The PDK used here is ASAP7 with modified .lib files: the timing, capacitance and power values were changed, while the .lef, .gds and wire RC files are unchanged. All results below are for the modified .lib, and differ from what the original PDK gives.

[src/rtl/capp_pkg.sv]
// Shared constants, resolver state encoding and popcount helper for the CAPP
// tag-resolution path.
package capp_pkg;

  localparam int unsigned N_WORDS = 100;
  localparam int unsigned IDX_W   = 7;
  localparam int unsigned CNT_W   = IDX_W + 1;

  typedef enum logic [1:0] {
    IDLE    = 2'd0,
    RESOLVE = 2'd1,
    FINISH  = 2'd2
  } resolver_state_t;

  function automatic logic [CNT_W-1:0] popcount(input logic [N_WORDS-1:0] v);
    logic [CNT_W-1:0] c;
    c = '0;
    for (int i = 0; i < N_WORDS; i++) begin
      c = c + CNT_W'(v[i]);
    end
    return c;
  endfunction

endpackage

[src/rtl/first_responder_enc.sv]
// Lowest-set-bit priority encoder.
// Also flags a non-empty vector and a vector with exactly one bit set.
module first_responder_enc
  import capp_pkg::*;
(
  input  logic [N_WORDS-1:0] vec,
  output logic [IDX_W-1:0]   index,
  output logic               any,
  output logic               onehot_only
);

  // Scan from the top down so the lowest set bit is the last to write index.
  always_comb begin
    index = '0;
    for (int i = N_WORDS - 1; i >= 0; i--) begin
      if (vec[i]) index = IDX_W'(i);
    end
  end

  assign any         = |vec;
  assign onehot_only = any && ((vec & (vec - N_WORDS'(1))) == '0);

endmodule

[src/rtl/responder_resolver.sv]
// Snapshots the CAPP tag vector on start and reports each tagged word,
// lowest index first, over a valid/ready handshake.
module responder_resolver
  import capp_pkg::*;
(
  input  logic               CLK,
  input  logic               RST_N,
  input  logic [N_WORDS-1:0] tag_wires,
  input  logic               start,
  input  logic               abort,
  output logic               resp_valid,
  input  logic               resp_ready,
  output logic [IDX_W-1:0]   resp_index,
  output logic               resp_last,
  output logic               busy,
  output logic               done,
  output logic               none_found,
  output logic [CNT_W-1:0]   resp_count
);

  resolver_state_t    state_q, state_d;
  logic [N_WORDS-1:0] pending_q, pending_d;
  logic [CNT_W-1:0]   count_q, count_d;
  logic               none_q, none_d;

  logic [IDX_W-1:0]   enc_idx;
  logic               enc_any;
  logic               enc_onehot;

  first_responder_enc u_enc (
    .vec         (pending_q),
    .index       (enc_idx),
    .any         (enc_any),
    .onehot_only (enc_onehot)
  );

  // Next-state and snapshot bookkeeping; abort wins over a same-cycle transfer.
  always_comb begin
    state_d   = state_q;
    pending_d = pending_q;
    count_d   = count_q;
    none_d    = none_q;
    case (state_q)
      IDLE: begin
        if (start) begin
          pending_d = tag_wires;
          count_d   = popcount(tag_wires);
          if (tag_wires == '0) begin
            none_d  = 1'b1;
            state_d = FINISH;
          end else begin
            none_d  = 1'b0;
            state_d = RESOLVE;
          end
        end
      end
      RESOLVE: begin
        if (abort) begin
          pending_d = '0;
          none_d    = 1'b0;
          state_d   = FINISH;
        end else if (resp_ready) begin
          pending_d = pending_q & ~(N_WORDS'(1) << enc_idx);
          if (enc_onehot) state_d = FINISH;
        end
      end
      FINISH: begin
        state_d = IDLE;
      end
      default: begin
        state_d   = IDLE;
        pending_d = '0;
      end
    endcase
  end

  always_ff @(posedge CLK or negedge RST_N) begin
    if (!RST_N) begin
      state_q   <= IDLE;
      pending_q <= '0;
      count_q   <= '0;
      none_q    <= 1'b0;
    end else begin
      state_q   <= state_d;
      pending_q <= pending_d;
      count_q   <= count_d;
      none_q    <= none_d;
    end
  end

  // Response signals come straight from registered state and pending.
  assign busy       = (state_q == RESOLVE);
  assign resp_valid = busy & enc_any;
  assign resp_index = busy ? enc_idx : '0;
  assign resp_last  = busy & enc_onehot;
  assign done       = (state_q == FINISH);
  assign none_found = none_q;
  assign resp_count = count_q;

endmodule
[config.mk]
export PLATFORM = asap7
export DESIGN_NAME = responder_resolver
export DESIGN_NICKNAME = d
export VERILOG_FILES = /design/src/rtl/capp_pkg.sv /design/src/rtl/first_responder_enc.sv /design/src/rtl/responder_resolver.sv
export SDC_FILE = /design/constraint.sdc
export NUM_CORES = 1
export LEC_CHECK = 0
export BUFFER_PORTS_ARGS = -buffer_cell BUFx2_ASAP7_75t_R
export CAP_MARGIN = 10
export CORE_ASPECT_RATIO = 0.5
export CORE_MARGIN = 1.5
export CORE_UTILIZATION = 40
export CORNER = WC
export CTS_BUF_LIST = BUFx16f_ASAP7_75t_R
export DETAILED_ROUTE_END_ITERATION = 10
export PLACE_DENSITY = 0.58
export SYNTH_ARGS = -nofsm -noshare
export SYNTH_HDL_FRONTEND = slang
export SYNTH_SLANG_ARGS = --single-unit
export WC_NLDM_LIB_FILES = /design/modified/asap7sc7p5t_AO_RVT_SS_nldm_211120.lib /design/modified/asap7sc7p5t_INVBUF_RVT_SS_nldm_220122.lib /design/modified/asap7sc7p5t_OA_RVT_SS_nldm_211120.lib /design/modified/asap7sc7p5t_SIMPLE_RVT_SS_nldm_211120.lib /design/modified/asap7sc7p5t_SEQ_RVT_SS_nldm_220123.lib
[constraint.sdc]
# times in ps, capacitances in fF
create_clock -name CLK -period 4270 [get_ports CLK]
set_clock_uncertainty 5 [all_clocks]
set_input_delay 854 -clock CLK [delete_from_list [all_inputs] [get_ports CLK]]
set_output_delay 854 -clock CLK [all_outputs]
set_load 3 [all_outputs]
[asap7_excerpts/config.mk]
# Excerpt of asap7/config.mk
# A value set with ?= is a default, which the design's own settings replace.
export DONT_USE_CELLS          = *x1p*_ASAP7* *xp*_ASAP7*
export DONT_USE_CELLS          += SDF* ICG*
export IO_PLACER_H             ?= M4
export IO_PLACER_V             ?= M5
export PLACE_DENSITY ?= 0.60
export MIN_ROUTING_LAYER       ?= M2
export MIN_CLK_ROUTING_LAYER   ?= M4
export MAX_ROUTING_LAYER       ?= M7
[asap7_excerpts/tech.lef]
# Excerpt of asap7/lef/asap7_tech_1x_201209.lef
LAYER M2
  TYPE ROUTING ;
  DIRECTION HORIZONTAL ;
  WIDTH 0.018 ;
  PITCH 0.045 0.036 ;
END M2
LAYER M3
  TYPE ROUTING ;
  DIRECTION VERTICAL ;
  PITCH 0.036 ;
  WIDTH 0.018 ;
END M3
LAYER M4
  TYPE ROUTING ;
  DIRECTION HORIZONTAL ;
  PITCH 0.048 ;
  WIDTH 0.024 ;
END M4
LAYER M5
  TYPE ROUTING ;
  DIRECTION VERTICAL ;
  PITCH 0.048 ;
  WIDTH 0.024 ;
END M5
LAYER M6
  TYPE ROUTING ;
  DIRECTION HORIZONTAL ;
  PITCH 0.064 ;
  WIDTH 0.032 ;
END M6
LAYER M7
  TYPE ROUTING ;
  DIRECTION VERTICAL ;
  PITCH 0.064 ;
  WIDTH 0.032 ;
  TYPE ROUTING ;
  DIRECTION VERTICAL ;
END M7
# Excerpt of asap7/lef/asap7sc7p5t_28_R_1x_220121a.lef
SITE asap7sc7p5t
  CLASS CORE ;
  SIZE 0.054 BY 0.270 ;
END asap7sc7p5t
[asap7_excerpts/setRC.tcl]
# Excerpt of asap7/setRC.tcl
# kohm/um and fF/um, for estimates until the routed wires are extracted.
set_layer_rc -layer M2 -resistance 4.62311E-02 -capacitance 1.84542E-01
set_layer_rc -layer M3 -resistance 3.63251E-02 -capacitance 1.53955E-01
set_layer_rc -layer M4 -resistance 2.03083E-02 -capacitance 1.89434E-01
set_layer_rc -layer M5 -resistance 1.93005E-02 -capacitance 1.71593E-01
set_layer_rc -layer M6 -resistance 1.18619E-02 -capacitance 1.76146E-01
set_layer_rc -layer M7 -resistance 1.25311E-02 -capacitance 1.47030E-01
set_wire_rc -signal -resistance 3.23151E-02 -capacitance 1.73323E-01
set_wire_rc -clock -resistance 5.13971E-02 -capacitance 1.44549E-01
[asap7_excerpts/modified/cells.lib]
/* Modified .lib (not the original ASAP7 values) */
/* An excerpt, not the whole library; the values are the modified ones that the flow read. It holds,
   for a selection of cell families, the type with the most instances after synthesis of run 1. It
   also covers part of the worst setup path after synthesis of run 1. Delay tables are given for
   some arcs of that path, cut to the rows and columns near its slews and loads. Of an arc's
   conditions, only those that set its delay on the path are kept. Further tables are examples, with
   their first few index points only. Units and nominal conditions, the same in each file, are given
   once. Other cells, attributes and tables are omitted. */
/* /design/modified/asap7sc7p5t_AO_RVT_SS_nldm_211120.lib (modified) */
library (asap7sc7p5t_AO_RVT_SS_nldm_211120) {
  delay_model : table_lookup;
  capacitive_load_unit (1,ff);
  leakage_power_unit : "1pW";
  time_unit : "1ps";
  voltage_unit : "1V";
  input_threshold_pct_fall : 50;
  input_threshold_pct_rise : 50;
  nom_voltage : 0.63;
  output_threshold_pct_fall : 50;
  output_threshold_pct_rise : 50;
  slew_lower_threshold_pct_fall : 10;
  slew_lower_threshold_pct_rise : 10;
  slew_upper_threshold_pct_fall : 90;
  slew_upper_threshold_pct_rise : 90;
  lu_table_template (delay_template_7x7_x1) {
    variable_1 : input_net_transition;
    variable_2 : total_output_net_capacitance;
  }
  cell (AO21x1_ASAP7_75t_R) {
    area : 0.08748;
    leakage_power () {
      value : 1802.99;
    }
    pin (Y) {
      direction : output;
      function : "(A1 * A2) + (B)";
      timing () {
        related_pin : "B";
        timing_sense : positive_unate;
        timing_type : combinational;
        when : "(!A1 * A2)";
        cell_rise (delay_template_7x7_x1) {
          index_1 ("5, 10, 20");
          index_2 ("0.72, 1.44");
          values ( \
            "19.4578, 24.3597", \
            "21.2668, 26.1451", \
            "24.7536, 29.6275" \
          );
        }
      }
    }
    pin (A1) {
      direction : input;
      capacitance : 0.545376;
      rise_capacitance : 0.545376;
      fall_capacitance : 0.537484;
    }
    pin (A2) {
      direction : input;
      capacitance : 0.559947;
      rise_capacitance : 0.559695;
      fall_capacitance : 0.559947;
    }
    pin (B) {
      direction : input;
      capacitance : 0.560889;
      rise_capacitance : 0.556861;
      fall_capacitance : 0.560889;
    }
  }
}
/* /design/modified/asap7sc7p5t_INVBUF_RVT_SS_nldm_220122.lib (modified) */
library (asap7sc7p5t_INVBUF_RVT_SS_nldm_211120) {
  lu_table_template (delay_template_7x7_x1) {
    variable_1 : input_net_transition;
    variable_2 : total_output_net_capacitance;
  }
  power_lut_template (power_template_7x7_x1) {
    variable_1 : input_transition_time;
    variable_2 : total_output_net_capacitance;
  }
  cell (BUFx2_ASAP7_75t_R) {
    area : 0.0729;
    leakage_power () {
      value : 2772.27;
    }
    pin (Y) {
      direction : output;
      function : "A";
      timing () {
        related_pin : "A";
        timing_sense : positive_unate;
        timing_type : combinational;
        cell_rise (delay_template_7x7_x1) {
          index_1 ("5, 10, 20");
          index_2 ("1.44, 2.88");
          values ( \
            "17.329, 21.0904", \
            "18.676, 22.4542", \
            "21.2269, 24.971" \
          );
        }
      }
    }
    pin (A) {
      direction : input;
      capacitance : 0.379875;
      rise_capacitance : 0.379875;
      fall_capacitance : 0.379781;
    }
  }
  cell (INVx1_ASAP7_75t_R) {
    area : 0.04374;
    leakage_power () {
      value : 1089.02;
    }
    pin (Y) {
      direction : output;
      function : "!A";
      timing () {
        related_pin : "A";
        timing_sense : negative_unate;
        timing_type : combinational;
        cell_fall (delay_template_7x7_x1) {
          index_1 ("5, 10, 20, 40, 80, 160");
          index_2 ("1.44, 2.88");
          values ( \
            "7.10022, 11.3521", \
            "8.21975, 12.512", \
            "10.5306, 14.7978", \
            "14.3554, 19.4738", \
            "19.6755, 26.857", \
            "26.7606, 36.6564" \
          );
        }
      }
      internal_power () {
        related_pin : "A";
        rise_power (power_template_7x7_x1) {
          index_1 ("5, 10, 20");
          index_2 ("0.72, 1.44, 2.88");
          values ( \
            "0.0565683, 0.0574415, 0.0580623", \
            "0.0549512, 0.0561959, 0.0569277", \
            "0.0530983, 0.0539589, 0.0548759" \
          );
        }
      }
    }
    pin (A) {
      direction : input;
      capacitance : 0.578766;
      rise_capacitance : 0.578766;
      fall_capacitance : 0.578112;
    }
  }
}
/* /design/modified/asap7sc7p5t_OA_RVT_SS_nldm_211120.lib (modified) */
library (asap7sc7p5t_OA_RVT_SS_nldm_211120) {
  lu_table_template (delay_template_7x7_x1) {
    variable_1 : input_net_transition;
    variable_2 : total_output_net_capacitance;
  }
  cell (OA211x2_ASAP7_75t_R) {
    area : 0.11664;
    leakage_power () {
      value : 5140.41;
    }
    pin (Y) {
      direction : output;
      function : "(A1 * B * C) + (A2 * B * C)";
      timing () {
        related_pin : "A1";
        timing_sense : positive_unate;
        timing_type : combinational;
        cell_rise (delay_template_7x7_x1) {
          index_1 ("5, 10, 20");
          index_2 ("1.44, 2.88");
          values ( \
            "33.2938, 39.0354", \
            "34.5148, 40.2423", \
            "37.1208, 42.865" \
          );
        }
      }
    }
    pin (A1) {
      direction : input;
      capacitance : 0.49777;
      rise_capacitance : 0.495059;
      fall_capacitance : 0.49777;
    }
    pin (A2) {
      direction : input;
      capacitance : 0.529543;
      rise_capacitance : 0.529543;
      fall_capacitance : 0.529048;
    }
    pin (B) {
      direction : input;
      capacitance : 0.401436;
      rise_capacitance : 0.401436;
      fall_capacitance : 0.395929;
    }
    pin (C) {
      direction : input;
      capacitance : 0.412672;
      rise_capacitance : 0.412672;
      fall_capacitance : 0.405096;
    }
  }
}
/* /design/modified/asap7sc7p5t_SIMPLE_RVT_SS_nldm_211120.lib (modified) */
library (asap7sc7p5t_SIMPLE_RVT_SS_nldm_211120) {
  lu_table_template (delay_template_7x7_x1) {
    variable_1 : input_net_transition;
    variable_2 : total_output_net_capacitance;
  }
  power_lut_template (power_template_7x7_x1) {
    variable_1 : input_transition_time;
    variable_2 : total_output_net_capacitance;
  }
  cell (AND2x2_ASAP7_75t_R) {
    area : 0.08748;
    pin (Y) {
      direction : output;
      function : "(A * B)";
      timing () {
        related_pin : "A";
        timing_sense : positive_unate;
        timing_type : combinational;
        cell_rise (delay_template_7x7_x1) {
          index_1 ("40, 80");
          index_2 ("1.44, 2.88");
          values ( \
            "26.0755, 29.9884", \
            "31.3449, 35.4347" \
          );
        }
      }
    }
    pin (A) {
      direction : input;
      capacitance : 0.420646;
      rise_capacitance : 0.420646;
      fall_capacitance : 0.410925;
    }
    pin (B) {
      direction : input;
      capacitance : 0.460965;
      rise_capacitance : 0.460495;
      fall_capacitance : 0.460965;
    }
  }
  cell (AND3x1_ASAP7_75t_R) {
    area : 0.08748;
    leakage_power () {
      value : 1990.3;
    }
    pin (Y) {
      direction : output;
      function : "(A * B * C)";
    }
    pin (A) {
      direction : input;
      capacitance : 0.515748;
      rise_capacitance : 0.514223;
      fall_capacitance : 0.515748;
    }
    pin (B) {
      direction : input;
      capacitance : 0.480465;
      rise_capacitance : 0.480465;
      fall_capacitance : 0.471865;
    }
    pin (C) {
      direction : input;
      capacitance : 0.479722;
      rise_capacitance : 0.479722;
      fall_capacitance : 0.46946;
    }
  }
  cell (FAx1_ASAP7_75t_R) {
    area : 0.20412;
    leakage_power () {
      value : 6121.77;
    }
    pin (CON) {
      direction : output;
      function : "(!A * !B) + (!A * !CI) + (!B * !CI)";
      timing () {
        related_pin : "B";
        timing_sense : negative_unate;
        timing_type : combinational;
        when : "(A * !CI)";
        cell_fall (delay_template_7x7_x1) {
          index_1 ("20, 40");
          index_2 ("1.44, 2.88, 5.76");
          values ( \
            "33.459, 46.0959, 71.1931", \
            "40.1545, 52.9322, 77.7102" \
          );
        }
      }
      internal_power () {
        related_pin : "CI";
        when : "(!A * B)";
        rise_power (power_template_7x7_x1) {
          index_1 ("5, 10");
          index_2 ("0.72, 1.44, 2.88");
          values ( \
            "0.167312, 0.167907, 0.168692", \
            "0.166292, 0.167321, 0.168301" \
          );
        }
      }
    }
    pin (SN) {
      direction : output;
      function : "(A * B * !CI) + (A * !B * CI) + (!A * B * CI) + (!A * !B * !CI)";
    }
    pin (A) {
      direction : input;
      capacitance : 1.74868;
      rise_capacitance : 1.74868;
      fall_capacitance : 1.74524;
    }
    pin (B) {
      direction : input;
      capacitance : 1.91336;
      rise_capacitance : 1.9123;
      fall_capacitance : 1.91336;
    }
    pin (CI) {
      direction : input;
      capacitance : 1.45194;
      rise_capacitance : 1.44716;
      fall_capacitance : 1.45194;
    }
  }
  cell (NAND2x1_ASAP7_75t_R) {
    area : 0.08748;
    leakage_power () {
      value : 2050;
    }
    pin (Y) {
      direction : output;
      function : "(!A) + (!B)";
      timing () {
        related_pin : "A";
        timing_sense : negative_unate;
        timing_type : combinational;
        cell_rise (delay_template_7x7_x1) {
          index_1 ("40, 80, 160");
          index_2 ("1.44, 2.88");
          values ( \
            "20.1766, 26.1128", \
            "27.2923, 34.9204", \
            "37.1389, 47.5113" \
          );
        }
      }
    }
    pin (A) {
      direction : input;
      capacitance : 0.721421;
      rise_capacitance : 0.721421;
      fall_capacitance : 0.696088;
    }
    pin (B) {
      direction : input;
      capacitance : 0.721066;
      rise_capacitance : 0.720995;
      fall_capacitance : 0.721066;
    }
  }
  cell (NOR2x1_ASAP7_75t_R) {
    area : 0.08748;
    leakage_power () {
      value : 1487.78;
    }
    pin (Y) {
      direction : output;
      function : "(!A * !B)";
      timing () {
        related_pin : "A";
        timing_sense : negative_unate;
        timing_type : combinational;
        cell_rise (delay_template_7x7_x1) {
          index_1 ("5, 10, 20");
          index_2 ("0.72, 1.44, 2.88");
          values ( \
            "8.50627, 11.3428, 16.954", \
            "9.50185, 12.3595, 17.9937", \
            "11.2253, 14.1043, 19.7728" \
          );
        }
      }
    }
    pin (A) {
      direction : input;
      capacitance : 1.01542;
      rise_capacitance : 0.986139;
      fall_capacitance : 1.01542;
    }
    pin (B) {
      direction : input;
      capacitance : 1.03211;
      rise_capacitance : 1.03211;
      fall_capacitance : 1.03025;
    }
  }
  cell (OR4x1_ASAP7_75t_R) {
    area : 0.10206;
    leakage_power () {
      value : 1229.21;
    }
    pin (Y) {
      direction : output;
      function : "(A) + (B) + (C) + (D)";
      timing () {
        related_pin : "A";
        timing_sense : positive_unate;
        timing_type : combinational;
        cell_rise (delay_template_7x7_x1) {
          index_1 ("5, 10, 20");
          index_2 ("0.72, 1.44");
          values ( \
            "19.5265, 24.4695", \
            "21.4247, 26.3686", \
            "25.0062, 29.9603" \
          );
        }
      }
    }
    pin (A) {
      direction : input;
      capacitance : 0.46535;
      rise_capacitance : 0.46535;
      fall_capacitance : 0.462983;
    }
    pin (B) {
      direction : input;
      capacitance : 0.428299;
      rise_capacitance : 0.422924;
      fall_capacitance : 0.428299;
    }
    pin (C) {
      direction : input;
      capacitance : 0.424917;
      rise_capacitance : 0.418275;
      fall_capacitance : 0.424917;
    }
    pin (D) {
      direction : input;
      capacitance : 0.440955;
      rise_capacitance : 0.432844;
      fall_capacitance : 0.440955;
    }
  }
  cell (TIEHIx1_ASAP7_75t_R) {
    area : 0.04374;
    leakage_power () {
      value : 1.37679;
    }
    pin (H) {
      direction : output;
      function : "1";
    }
  }
  cell (XNOR2x2_ASAP7_75t_R) {
    area : 0.16038;
    leakage_power () {
      value : 3706.35;
    }
    pin (Y) {
      direction : output;
      function : "(A * B) + (!A * !B)";
      timing () {
        related_pin : "A";
        timing_sense : positive_unate;
        timing_type : combinational;
        when : "B";
        cell_rise (delay_template_7x7_x1) {
          index_1 ("5, 10, 20");
          index_2 ("1.44, 2.88, 5.76");
          values ( \
            "25.4585, 30.1568, 38.2748", \
            "26.515, 31.215, 39.3338", \
            "28.5974, 33.2888, 41.4101" \
          );
        }
      }
    }
    pin (A) {
      direction : input;
      capacitance : 0.784906;
      rise_capacitance : 0.784198;
      fall_capacitance : 0.784906;
    }
    pin (B) {
      direction : input;
      capacitance : 0.747148;
      rise_capacitance : 0.747148;
      fall_capacitance : 0.673074;
    }
  }
}
/* /design/modified/asap7sc7p5t_SEQ_RVT_SS_nldm_220123.lib (modified) */
library (asap7sc7p5t_SEQ_RVT_SS_nldm_220123) {
  lu_table_template (delay_template_7x7) {
    variable_1 : input_net_transition;
    variable_2 : total_output_net_capacitance;
  }
  power_lut_template (passive_power_template_7x1) {
    variable_1 : input_transition_time;
  }
  cell (DFFASRHQNx1_ASAP7_75t_R) {
    area : 0.37908;
    leakage_power () {
      value : 8649.48;
    }
    pin (QN) {
      direction : output;
      function : "IQN";
      timing () {
        related_pin : "CLK";
        timing_sense : non_unate;
        timing_type : rising_edge;
        cell_rise (delay_template_7x7) {
          index_1 ("5, 10, 20");
          index_2 ("0.72, 1.44");
          values ( \
            "75.4111, 83.5419", \
            "77.2531, 85.3986", \
            "80.9714, 89.1247" \
          );
        }
      }
    }
    pin (CLK) {
      direction : input;
      capacitance : 0.334166;
      rise_capacitance : 0.334166;
      fall_capacitance : 0.333715;
      internal_power () {
        when : "(!D * !RESETN * !SETN * !QN)";
        rise_power (passive_power_template_7x1) {
          index_1 ("5, 10");
          values ( \
            "0.131606, 0.130632" \
          );
        }
      }
    }
    pin (D) {
      direction : input;
      capacitance : 0.406414;
      rise_capacitance : 0.406414;
      fall_capacitance : 0.401704;
    }
    pin (RESETN) {
      direction : input;
      capacitance : 0.542099;
      rise_capacitance : 0.542099;
      fall_capacitance : 0.539821;
    }
    pin (SETN) {
      direction : input;
      capacitance : 0.790336;
      rise_capacitance : 0.790336;
      fall_capacitance : 0.789943;
    }
    ff (IQN,IQNN) {
      clear : "!SETN";
      clocked_on : "CLK";
      next_state : "!D";
      preset : "!RESETN";
    }
  }
}
(results with the modified .lib)
## Word-level counts from Yosys, hierarchy flattened

Index checks and enable logic that the tools add are counted.
W data, S select, Z words.

| operators by class | value |
|---|---|
| $add $sub $neg | 100 |
| equality and inequality tests | 6 |
| reduce and logical (&&, ||, !) cells | 10 |
| shift-type cells | 1 |
| mux-type cells | 115 |
| bitwise gates (word level) | 6 |

Operator list:

| operator | number |
|---|---|
| $add A8 B1 Y8 | 92 |
| $mux W7 | 101 |
| $mux W100 | 3 |
| $pmux W100 S3 | 1 |
| $and A100 B100 Y100 | 2 |
| $logic_not A100 Y1 | 2 |
| $not A100 Y100 | 1 |
| $reduce_or A100 Y1 | 1 |
| $shl A1 B7 Y100 const A | 1 |
| $sub A100 B1 Y100 const B | 1 |
| $mux W2 | 5 |
| $reduce_and A3 Y1 | 3 |
| $add A7 B1 Y8 | 1 |
| $add A6 B1 Y7 | 1 |
| $add A5 B1 Y6 | 1 |
| $add A4 B1 Y5 | 1 |
| $add A3 B1 Y4 | 1 |
| $ne A2 B2 Y1 const B | 2 |
| $pmux W2 S2 | 1 |
| $add A2 B1 Y3 | 1 |
| $mux W1 | 3 |
| $ne A3 B2 Y1 const B | 1 |
| $ne A3 B3 Y1 const B | 1 |
| $add A1 B1 Y2 | 1 |
| other kinds (9) | 10 |

| word-level totals | value |
|---|---|
| register bits after elaboration | 111 |
| word-level logic and storage cells | 242 |

## Longest topological paths before layout

Gate-level depths: netlist of run 1.

| logic depth | value |
|---|---|
| word-level depth | 106 |
| depth in mapped cells | 28 |
| mapped depth without buffers | 28 |

## Cells and area by module

From an unflattened synthesis of run 1, not the netlist that was laid out.

| second synthesis, totals | value |
|---|---|
| cell total of the unflattened synthesis | 1,418 |
| area, all modules | 160.978 um^2 |

Modules (own cells, without submodules):

| module | area an instance (um^2) | instances | seq. area each (um^2) | cells an instance |
|---|---|---|---|---|
| responder_resolver | 122.151 | 1 | 41.699 | 990 |
| first_responder_enc | 38.827 | 1 | 0.000 | 428 |

## Worst setup path before layout of run 1

OpenSTA, ideal clock, no wires.

| timing | value |
|---|---|
| path kind | in2reg |
| start point | in tag_wires[67] |
| end point | reg count_q[5], in the netlist resp_count[5] |
| data required time | 4,230.8 ps |
| path slack | 2,226.6 ps |
| path buffers | 0 |
| arrival | 2,004.2 ps |
| stages on the path | 24 |
| cells stage by stage | INVx1 FAx1 FAx1 FAx1 INVx1 FAx1 FAx1 FAx1 INVx1 FAx1 INVx1 FAx1 INVx1 FAx1 NAND2x1 FAx1 INVx1 FAx1 FAx1 INVx1 FAx1 FAx1 AND2x2 AO21x1 |

| on the way | value |
|---|---|
| longest elaborated chain between the ends | 33 |

RTL lines:

| element | line | RTL |
|---|---|---|
| from (decl) | responder_resolver.sv:8 | `input logic [N_WORDS-1:0] tag_wires,` |
| $add A8 B1 Y8 (33 in series) | capp_pkg.sv:19 | `c = c + CNT_W'(v[i]);` |
| to (signal assigned) | responder_resolver.sv:86 | `count_q <= count_d;` |
| to (decl) | responder_resolver.sv:23 | `logic [CNT_W-1:0] count_q, count_d;` |

No other way between the ends.
A chain may end at the register's enable or synchronous reset.

## Worst setup path after layout of run 1

| timing | value |
|---|---|
| start point | in tag_wires[69] |
| end point | reg count_q[5], in the netlist resp_count[5] |

| on the way | value |
|---|---|
| longest elaborated chain between the ends | 31 |

RTL lines:

| element | line |
|---|---|
| $add A8 B1 Y8 (31 in series) | capp_pkg.sv:19 |

No other way between the ends.

## Cells and area after synthesis of run 1, for the excerpt's cell types

Cells by type:

| library cell | number | area of all instances (um^2) |
|---|---|---|
| INVx1 | 260 | 11.372 |
| AO21x1 | 120 | 10.498 |
| BUFx2 | 118 | 8.602 |
| DFFASRHQNx1 | 110 | 41.699 |
| FAx1 | 90 | 18.371 |
| AND3x1 | 81 | 7.086 |
| OA211x2 | 73 | 8.515 |
| NAND2x1 | 71 | 6.211 |
| AND2x2 | 42 | 3.674 |
| OR4x1 | 17 | 1.735 |
| NOR2x1 | 12 | 1.050 |
| XNOR2x2 | 6 | 0.962 |
| TIEHIx1 | 1 | 0.044 |
| types not in the excerpt (22) | 289 | 33.344 |
| total | 1,290 | 153.163 |

## Worst setup path after synthesis of run 1, arc by arc

OpenSTA, ideal clock, no wires.

| start of the path | value |
|---|---|
| path kind | in2reg |
| arrival at the input port | 854.0 ps |

Arc by arc:

| library cell | arc | edges | input transition (ps) | load (fF) | cell delay (ps) |
|---|---|---|---|---|---|
| INVx1 | A to Y | rise to fall | 0.0 | 1.91 | 7.4 |
| FAx1 | B to CON | fall to rise | 13.0 | 2.17 | 51.8 |
| FAx1 | CON to SN | rise to fall | 91.6 | 1.45 | 42.2 |
| FAx1 | CI to SN | fall to fall | 56.8 | 1.45 | 92.5 |
| FAx1 | CI to CON | fall to rise | 67.8 | 1.91 | 61.8 |
| FAx1 | CON to SN | rise to fall | 92.3 | 0.58 | 31.5 |
| INVx1 | A to Y | fall to rise | 48.3 | 1.91 | 19.7 |
| FAx1 | B to CON | rise to fall | 24.1 | 1.75 | 37.5 |
| FAx1 | CON to SN | fall to rise | 51.6 | 1.45 | 38.4 |
| FAx1 | CI to SN | rise to fall | 86.6 | 1.45 | 101.2 |
| FAx1 | CI to CON | fall to rise | 67.8 | 1.91 | 61.8 |
| FAx1 | CON to SN | rise to fall | 92.3 | 0.58 | 31.5 |
| [7 not listed] | - | - | - | - | - |
| FAx1 | CI to SN | rise to fall | 18.5 | 1.09 | 70.7 |
| NAND2x1 | A to Y | fall to rise | 48.4 | 1.99 | 24.1 |
| FAx1 | CI to CON | rise to fall | 28.5 | 0.58 | 26.2 |
| INVx1 | A to Y | fall to rise | 50.6 | 1.75 | 19.3 |
| FAx1 | A to CON | rise to fall | 23.3 | 1.45 | 32.5 |
| FAx1 | CI to CON | fall to rise | 59.8 | 0.58 | 41.1 |
| INVx1 | A to Y | rise to fall | 60.4 | 1.45 | 17.1 |
| FAx1 | CI to CON | fall to rise | 17.9 | 1.45 | 40.6 |
| FAx1 | CI to CON | rise to fall | 72.4 | 0.41 | 36.1 |
| FAx1 | CON to SN | fall to rise | 41.4 | 0.42 | 24.7 |
| AND2x2 | A to Y | rise to rise | 52.8 | 0.56 | 25.3 |
| AO21x1 | B to Y | rise to rise | 9.4 | 0.41 | 18.9 |

| at the end point | value |
|---|---|
| arrival | 2,004.2 ps |
| data required time | 4,230.8 ps |
| path slack | 2,226.6 ps |

(results with the modified .lib)
==> metrics, run 1 <==
status finished, final reports clean; Via-to-Cell Ratio 8.44; number of max-cap violations 0; CP Class in -> reg; Bufs on Longest Clock Path 2; Worst Path Arrival 2148 ps; fmax 0.467 GHz; Max Fanout on Critical Path 2; Std-Cell Rows 50; TritonCTS clock tree built; xor/xnor share of the synthesized area 0.0126; Tcrit/Tclk final 0.502; adder-cell area share of the yosys netlist 0.124; simple-gate share of the synthesized area 0.174; Routed M2 length 1.66 mm; core area 373 um2; largest net degree at the start of global routing 111; worst hold path type reg -> reg; synth unique cells 35; Yosys top cell by area DFFASRHQNx1; Final Routed Wirelength 4.95 mm; cell area after synthesis 153 um2; top cell type's share of synthesized area 0.272; CTS clk-pin slew, worst paths 12 ps; synth top area cells DFFASRHQNx1, FAx1, INVx1; via count of the first global-routing pass 11489; antenna cells 0; Avg Synthesized Cell Area 0.119 um2; Initial Util 0.410; endpoints failing setup 0; top_reg_cell synth DFFASRHQNx1; die height 16.8 um; DP HPWL 3.88 mm; register bit count reported by yosys 110; Total GRT Usage 0.115; Ys Warns 1; Post-CTS Setup Repair Bufs 0; RSZ-0062 raised after global routing no; WL per Instance 3.19 um; DRT Pass-1 Iters 4; io pins 125; via total after detailed routing 13074; measured slew at the worst slew-check pin 316 ps; Worst-Skew Late Latency 47 ps; initial DRC count 318; cts bufs inserted 9; CTS Hold Bufs 0; Sum Neg Setup Slack 0 ps; GR Overflow Total 0; most frequent cells in the layout INVx1, BUFx2, AO21x1; CTS Sinks 110; H-tree Lvls 3; max-slew violations 0; Final Hold Fails 0; WL M3 2.32 mm; PortBufs 123; die area 516 um2; Setup crit end kind register; # DRC 0; first-pass GRT wire length 7.18 mm; share of cells above drive strength 1 0.248; die width 30.7 um; root buffer cell BUFx16f; Placer Congestion 0.689; post-synthesis compound-gate area fraction 0.283; async set-reset flop share out of synthesis 1.00; final net count 1613; main combinational cell family by area after synthesis compound AO/OA/AOI/OAI gates; setup ws final 2128 ps; ANT nets after route 0; post_cts resized 0; Tmin final 2142 ps; Rel. slew slack 0.0116; WL M4 734 um; post-synthesis cell count 1290; area grow syn2layout 8.26%; CP Data Required Time 4276 ps; final core occ 0.444; worst slack at placement 2081 ps; Worst Setup Start Kind primary input; most common cell after layout, fill and taps aside INVx1; sequential area share after synthesis 0.272
## cells by family after synthesis
logic type	count (synthesis)
AOI/OAI and AO/OA	401
buffers and inverters	382
and+or+nand+nor	288
DFF	110
adders and majority gates	95
xor gates and xnor gates	12
other	2
## per-layer routing
metal / share of wire / track usage
M2: 0.34 / 0.257
M3: 0.47 / 0.223
M4: 0.15 / 0.0471
M5: 0.048 / 0.0356
M6: 0 / 0
M7: 0 / 0
## Yosys cell counts (11+ instances only)
| master | n |
|---|---|
| AND3x1 | 81 |
| OAI21x1 | 31 |
| OA211x2 | 73 |
| AND5x1 | 11 |
| AND2x2 | 42 |
| NAND2x1 | 71 |
| INVx1 | 260 |
| FAx1 | 90 |
| BUFx2 | 118 |
| OA21x2 | 66 |
| OR4x1 | 17 |
| AOI21x1 | 52 |
| DFFASRHQNx1 | 110 |
| OR5x1 | 12 |
| AO32x1 | 21 |
| NOR2x1 | 12 |
| OAI22x1 | 23 |
| AO21x1 | 120 |
| AND4x1 | 30 |
## through the flow
step / cell area, um2 / hold WS, ps / std cells
after floorplan: 158 / 80.4 / 1399
after global placement: 163 / 88.7 / 1533
after detailed placement: 163 / 88.6 / 1533
after CTS: 166 / 89.4 / 1549
after global routing: 166 / 91.7 / 1549
final: 166 / 89.8 / 1549
## cell type report
type                            instances  area, um2
Clock inverter                          7      0.365
Timing Repair Buffer                  130       10.0
Multi-Input combinational cell        796       91.0
Tie cell                              111       4.86
Tap cell                              126       3.67
Clock buffer                            9       2.89
Inverter                              260       11.4
Fill cell                            2001        207
Sequential cell                       110       41.7
## final timing paths
kind                                    start            end  slack (ps)  depth (start not counted)
worst max-delay path            tag_wires[69]  resp_count[5]        2128                         25
worst min-delay path            resp_count[3]  resp_count[3]          90                          2
worst max register to register   pending_q[1]     state_q[0]        3295                         19
worst min register to register  resp_count[3]  resp_count[3]          90                          2
max in group asynchronous               RST_N  pending_q[68]        3367                          2
min in group asynchronous               RST_N   pending_q[5]         824                          2
## registers in the layout (all words and copies together) (netlist names)
register	count
none_found	1
resp_count	7
state_q	2
pending_q	100
## worst max-delay path, stage by stage
cell	delay, ps
BUFx2	18
INVx1	15
FAx1	112
FAx1	114
FAx1	102
INVx1	21
FAx1	93
FAx1	106
FAx1	102
INVx1	21
FAx1	71
INVx1	17
FAx1	81
INVx1	17
FAx1	77
NAND2x1	29
FAx1	29
INVx1	20
FAx1	33
FAx1	42
INVx1	17
FAx1	41
FAx1	62
AND2x2	26
AO21x1	20
Power of run 1 is left out: the tool's default activity adds up to more than one toggle a clock period on the data nets, which glitch-free logic cannot reach.
==> run 2, diff against run 1 <==
clock period = 2130 ps   (was 4270 ps; I/O delays follow)
(results with the modified .lib)
==> metrics, run 2 (same netlist as run 1, synthesis figures left out) <==
io pins 125; Hold WS 88.8 ps; antenna cells 0; Worst-Skew Late Latency 47 ps; final net count 1613; WL M3 2.35 mm; Total GRT Usage 0.115; Worst Path Arrival 1725 ps; Tcrit/Tclk final 0.807; root buffer cell BUFx16f; DP HPWL 3.87 mm; Final Hold Fails 0; core area 373 um2; endpoints failing setup 0; most frequent cells in the layout INVx1, BUFx2, AO21x1; largest net degree at the start of global routing 111; Via-to-Cell Ratio 8.56; ANT nets after route 0; DRT Pass-1 Iters 4; status finished, final reports clean; Worst path slowest cell FAx1; setup ws final 411 ps; Max Fanout on Critical Path 2; WL per Instance 3.21 um; share of cells above drive strength 1 0.246; slowest stage delay, CP 115 ps; H-tree Lvls 3; Routed M2 length 1.69 mm; worst slack at placement 369 ps; Placer Congestion 0.687; via count of the first global-routing pass 11462; die height 16.8 um; initial DRC count 359; die width 30.7 um; most numerous cell on the critical path FAx1; max-slew violations 0; Final Routed Wirelength 4.97 mm; post_cts resized 0; Std-Cell Rows 50; max reg flops 100; Setup crit end kind register; CTS Hold Bufs 0; area grow syn2layout 8.21%; # DRC 0; die area 516 um2; worst hold path type reg -> reg; fmax 0.582 GHz; Reg2Reg Depth 19; most common cell after layout, fill and taps aside INVx1; Worst Hold Depth 2; TritonCTS clock tree built; GR Overflow Total 0; cts bufs inserted 9; CP Class in -> reg; CTS Sinks 110; CP Data Required Time 2136 ps; via total after detailed routing 13257; Initial Util 0.410; WL M4 710 um; Tmin final 1719 ps; Post-CTS Setup Repair Bufs 0; Largest Register pending_q; CTS clk-pin slew, worst paths 12 ps; measured slew at the worst slew-check pin 288 ps; PortBufs 123; Worst Setup Start Kind primary input; Sum Neg Setup Slack 0 ps; first-pass GRT wire length 7.16 mm; number of max-cap violations 0; RSZ-0062 raised after global routing no; Bufs on Longest Clock Path 2; Fill cells 2020; Rel. slew slack 0.101
-- run 2: area by class of cell --
class | instances | area, um2 | area share
Multi-Input combinational cell | 796 | 91.0 | 0.549
Sequential cell | 110 | 41.7 | 0.252
Inverter | 260 | 11.4 | 0.0686
Timing Repair Buffer | 130 | 10.0 | 0.0604
Tie cell | 111 | 4.86 | 0.0293
Tap cell | 126 | 3.67 | 0.0222
Clock buffer | 9 | 2.89 | 0.0174
Clock inverter | 6 | 0.277 | 0.00167
-- run 2: path summary, 6_finish.rpt --
path,start,to,slack [ps]
max reg2reg,pending_q[1],state_q[0],1157
max in group asynchronous,RST_N,pending_q[68],1644
min in group asynchronous,RST_N,pending_q[5],395
min reg2reg,resp_count[1],resp_count[1],89
max,tag_wires[69],resp_count[5],411
min,resp_count[1],resp_count[1],89
-- run 2: per-stage QoR --
stage / instance area (um2) / instances / util
6_report: 166 / 1548 / 0.444
5_1_grt: 166 / 1548 / 0.444
4_1_cts: 166 / 1548 / 0.444
3_5_place_dp: 163 / 1533 / 0.436
3_3_place_gp: 163 / 1533 / 0.436
2_1_floorplan: 158 / 1399 / -
-- run 2: worst max-delay path, delay by kind of cell --
kind,cells,cell delay [ps]
compound gates,1,20
fa+ha+maj,14,1071
buf+inv,8,149
simple gates,2,55
-- run 2: per-layer routing --
layer,vias up,part of all wire,global-route usage
M1,4275,-,-
M2,7572,0.34,0.261
M3,1238,0.47,0.225
M4,168,0.14,0.0423
M5,2,0.044,0.0321
M6,2,0,0
M7,-,0,0
Power of run 2 is left out for the same reason.
==> run 3, diff against run 2 <==
ABC_AREA = 1   (was unset)
PLACE_DENSITY = 0.6   (was 0.58)
clock period = 1440 ps   (was 2130 ps; I/O delays follow)
(results with the modified .lib)
==> metrics, run 3 <==
sequential area share after synthesis 0.259; via count of the first global-routing pass 11888; RSZ-0062 raised after global routing yes; CTS Hold Bufs 0; Final Hold Fails 0; async set-reset flop share out of synthesis 1.00; Ys Warns 1; final net count 1909; max reg flops 100; Via-to-Cell Ratio 7.33; status finished with violations; largest net degree at the start of global routing 145; Placer Congestion 0.607; post-synthesis cell count 1478; most common cell after layout, fill and taps aside INVx1; number of max-cap violations 0; setup ws final -43.6 ps; worst hold path type reg -> reg; cts bufs inserted 9; Total GRT Usage 0.106; Worst Path Arrival 1489 ps; Avg Synthesized Cell Area 0.109 um2; Std-Cell Rows 52; Tmin final 1484 ps; Tcrit/Tclk final 1.03; cell area after synthesis 161 um2; TritonCTS clock tree built; Final Routed Wirelength 4.83 mm; CP Class in -> reg; endpoints failing setup 2; die area 539 um2; Max Fanout on Critical Path 3; most frequent cells in the layout INVx1, NAND2x1, AO21x1; DP HPWL 3.90 mm; Bufs on Longest Clock Path 2; area grow syn2layout 16.5%; Largest Register pending_q; Worst-Skew Late Latency 46 ps; # DRC 0; synth unique cells 33; top_reg_cell synth DFFASRHQNx1; Sum Neg Setup Slack -54.2 ps; die height 17.2 um; DRT Pass-1 Iters 4; Yosys top cell by area DFFASRHQNx1; top cell type's share of synthesized area 0.259; register bit count reported by yosys 110; Worst Setup Start Kind primary input; measured slew at the worst slew-check pin 323 ps; io pins 125; core area 397 um2; fmax 0.674 GHz; CP Data Required Time 1446 ps; WL per Instance 2.61 um; Fill cells 2314; die width 31.4 um; max-slew violations 16; Initial Util 0.405; antenna cells 0; Setup crit end kind register; ANT nets after route 0; share of cells above drive strength 1 0.165; CTS clk-pin slew, worst paths 13 ps; cell with the most instances after synthesis INVx1; GR Overflow Total 0; synth cell count leaders INVx1, NAND2x1, AO21x1; H-tree Lvls 3; failing checks slew limit, setup timing; CTS Sinks 110; Rel. slew slack -0.0103; synth top area cells DFFASRHQNx1, INVx1, FAx1; initial DRC count 453; first-pass GRT wire length 7.07 mm; PortBufs 123; root buffer cell BUFx16f; via total after detailed routing 13547
[run 3: cell type report]
cell class | count | area, um2 | share of cell area
Clock inverter | 5 | 0.292 | 0.00156
Multi-Input combinational cell | 824 | 92.7 | 0.494
Timing Repair Buffer | 191 | 20.5 | 0.109
Clock buffer | 9 | 2.89 | 0.0154
Tie cell | 111 | 4.86 | 0.0259
Tap cell | 131 | 3.82 | 0.0204
Sequential cell | 110 | 41.7 | 0.223
Inverter | 467 | 20.7 | 0.110
[run 3: worst max-delay path: stages]
cell	delay (ps)
BUFx12f	15
INVx4	5
FAx1	93
FAx1	79
BUFx8	36
FAx1	78
INVx1	16
FAx1	92
FAx1	78
BUFx8	36
FAx1	77
INVx1	18
FAx1	67
INVx1	17
FAx1	70
INVx1	16
FAx1	57
BUFx8	33
NAND2x2	12
FAx1	22
INVx1	19
FAx1	33
FAx1	42
INVx1	18
FAx1	42
FAx1	64
OR3x1	37
OA21x2	27
[run 3: stage by stage]
| step | utilization | area (um2) | worst slack [ps] | hold WS (ps) | cells |
|---|---|---|---|---|---|
| final | 0.472 | 187 | -43.6 | 87.8 | 1848 |
| after global routing | 0.472 | 187 | -108 | 90.0 | 1848 |
| after CTS | 0.468 | 186 | -54.6 | 88.0 | 1843 |
| after detailed placement | 0.457 | 182 | -124 | 87.6 | 1828 |
| after global placement | 0.457 | 182 | -109 | 88.0 | 1828 |
| after floorplan | - | 166 | -68.2 | 86.0 | 1587 |
[run 3: worst paths after layout]
path,from,slack (ps),to,depth (start not counted)
worst max register to register,pending_q[16],516,state_q[1],18
min in group asynchronous,RST_N,244,pending_q[19],2
worst min register to register,resp_count[4],88,resp_count[4],2
worst min-delay path,resp_count[4],88,resp_count[4],2
worst max-delay path,tag_wires[47],-44,resp_count[5],28
max in group asynchronous,RST_N,1098,pending_q[78],3
[run 3: routing by layer]
metal / track usage / wire length, um / vias up
M1: - / - / 4788
M2: 0.243 / 1690 / 7545
M3: 0.213 / 2320 / 1058
M4: 0.0360 / 626 / 154
M5: 0.0260 / 192 / 2
M6: 0 / 3 / 0
M7: 0 / 0 / -
[run 3: cells by family (layout without fill, tap and decap cells)]
logic type	Yosys count	count (layout)	synth area share
compound gates	311	311	0.217
other cells	2	111	0.000544
buf+inv	542	672	0.164
xor+xnor	13	13	0.0130
flops	110	110	0.259
fa+ha+maj	90	90	0.114
simple gates	410	410	0.232
[run 3: timing repair]
item	4_1_cts	5_1_grt
endpoints found under the setup margin	3	5
pin swaps	4	7
setup buffers	1	2
gates resized for setup	34	6
Power of run 3 is left out for the same reason.
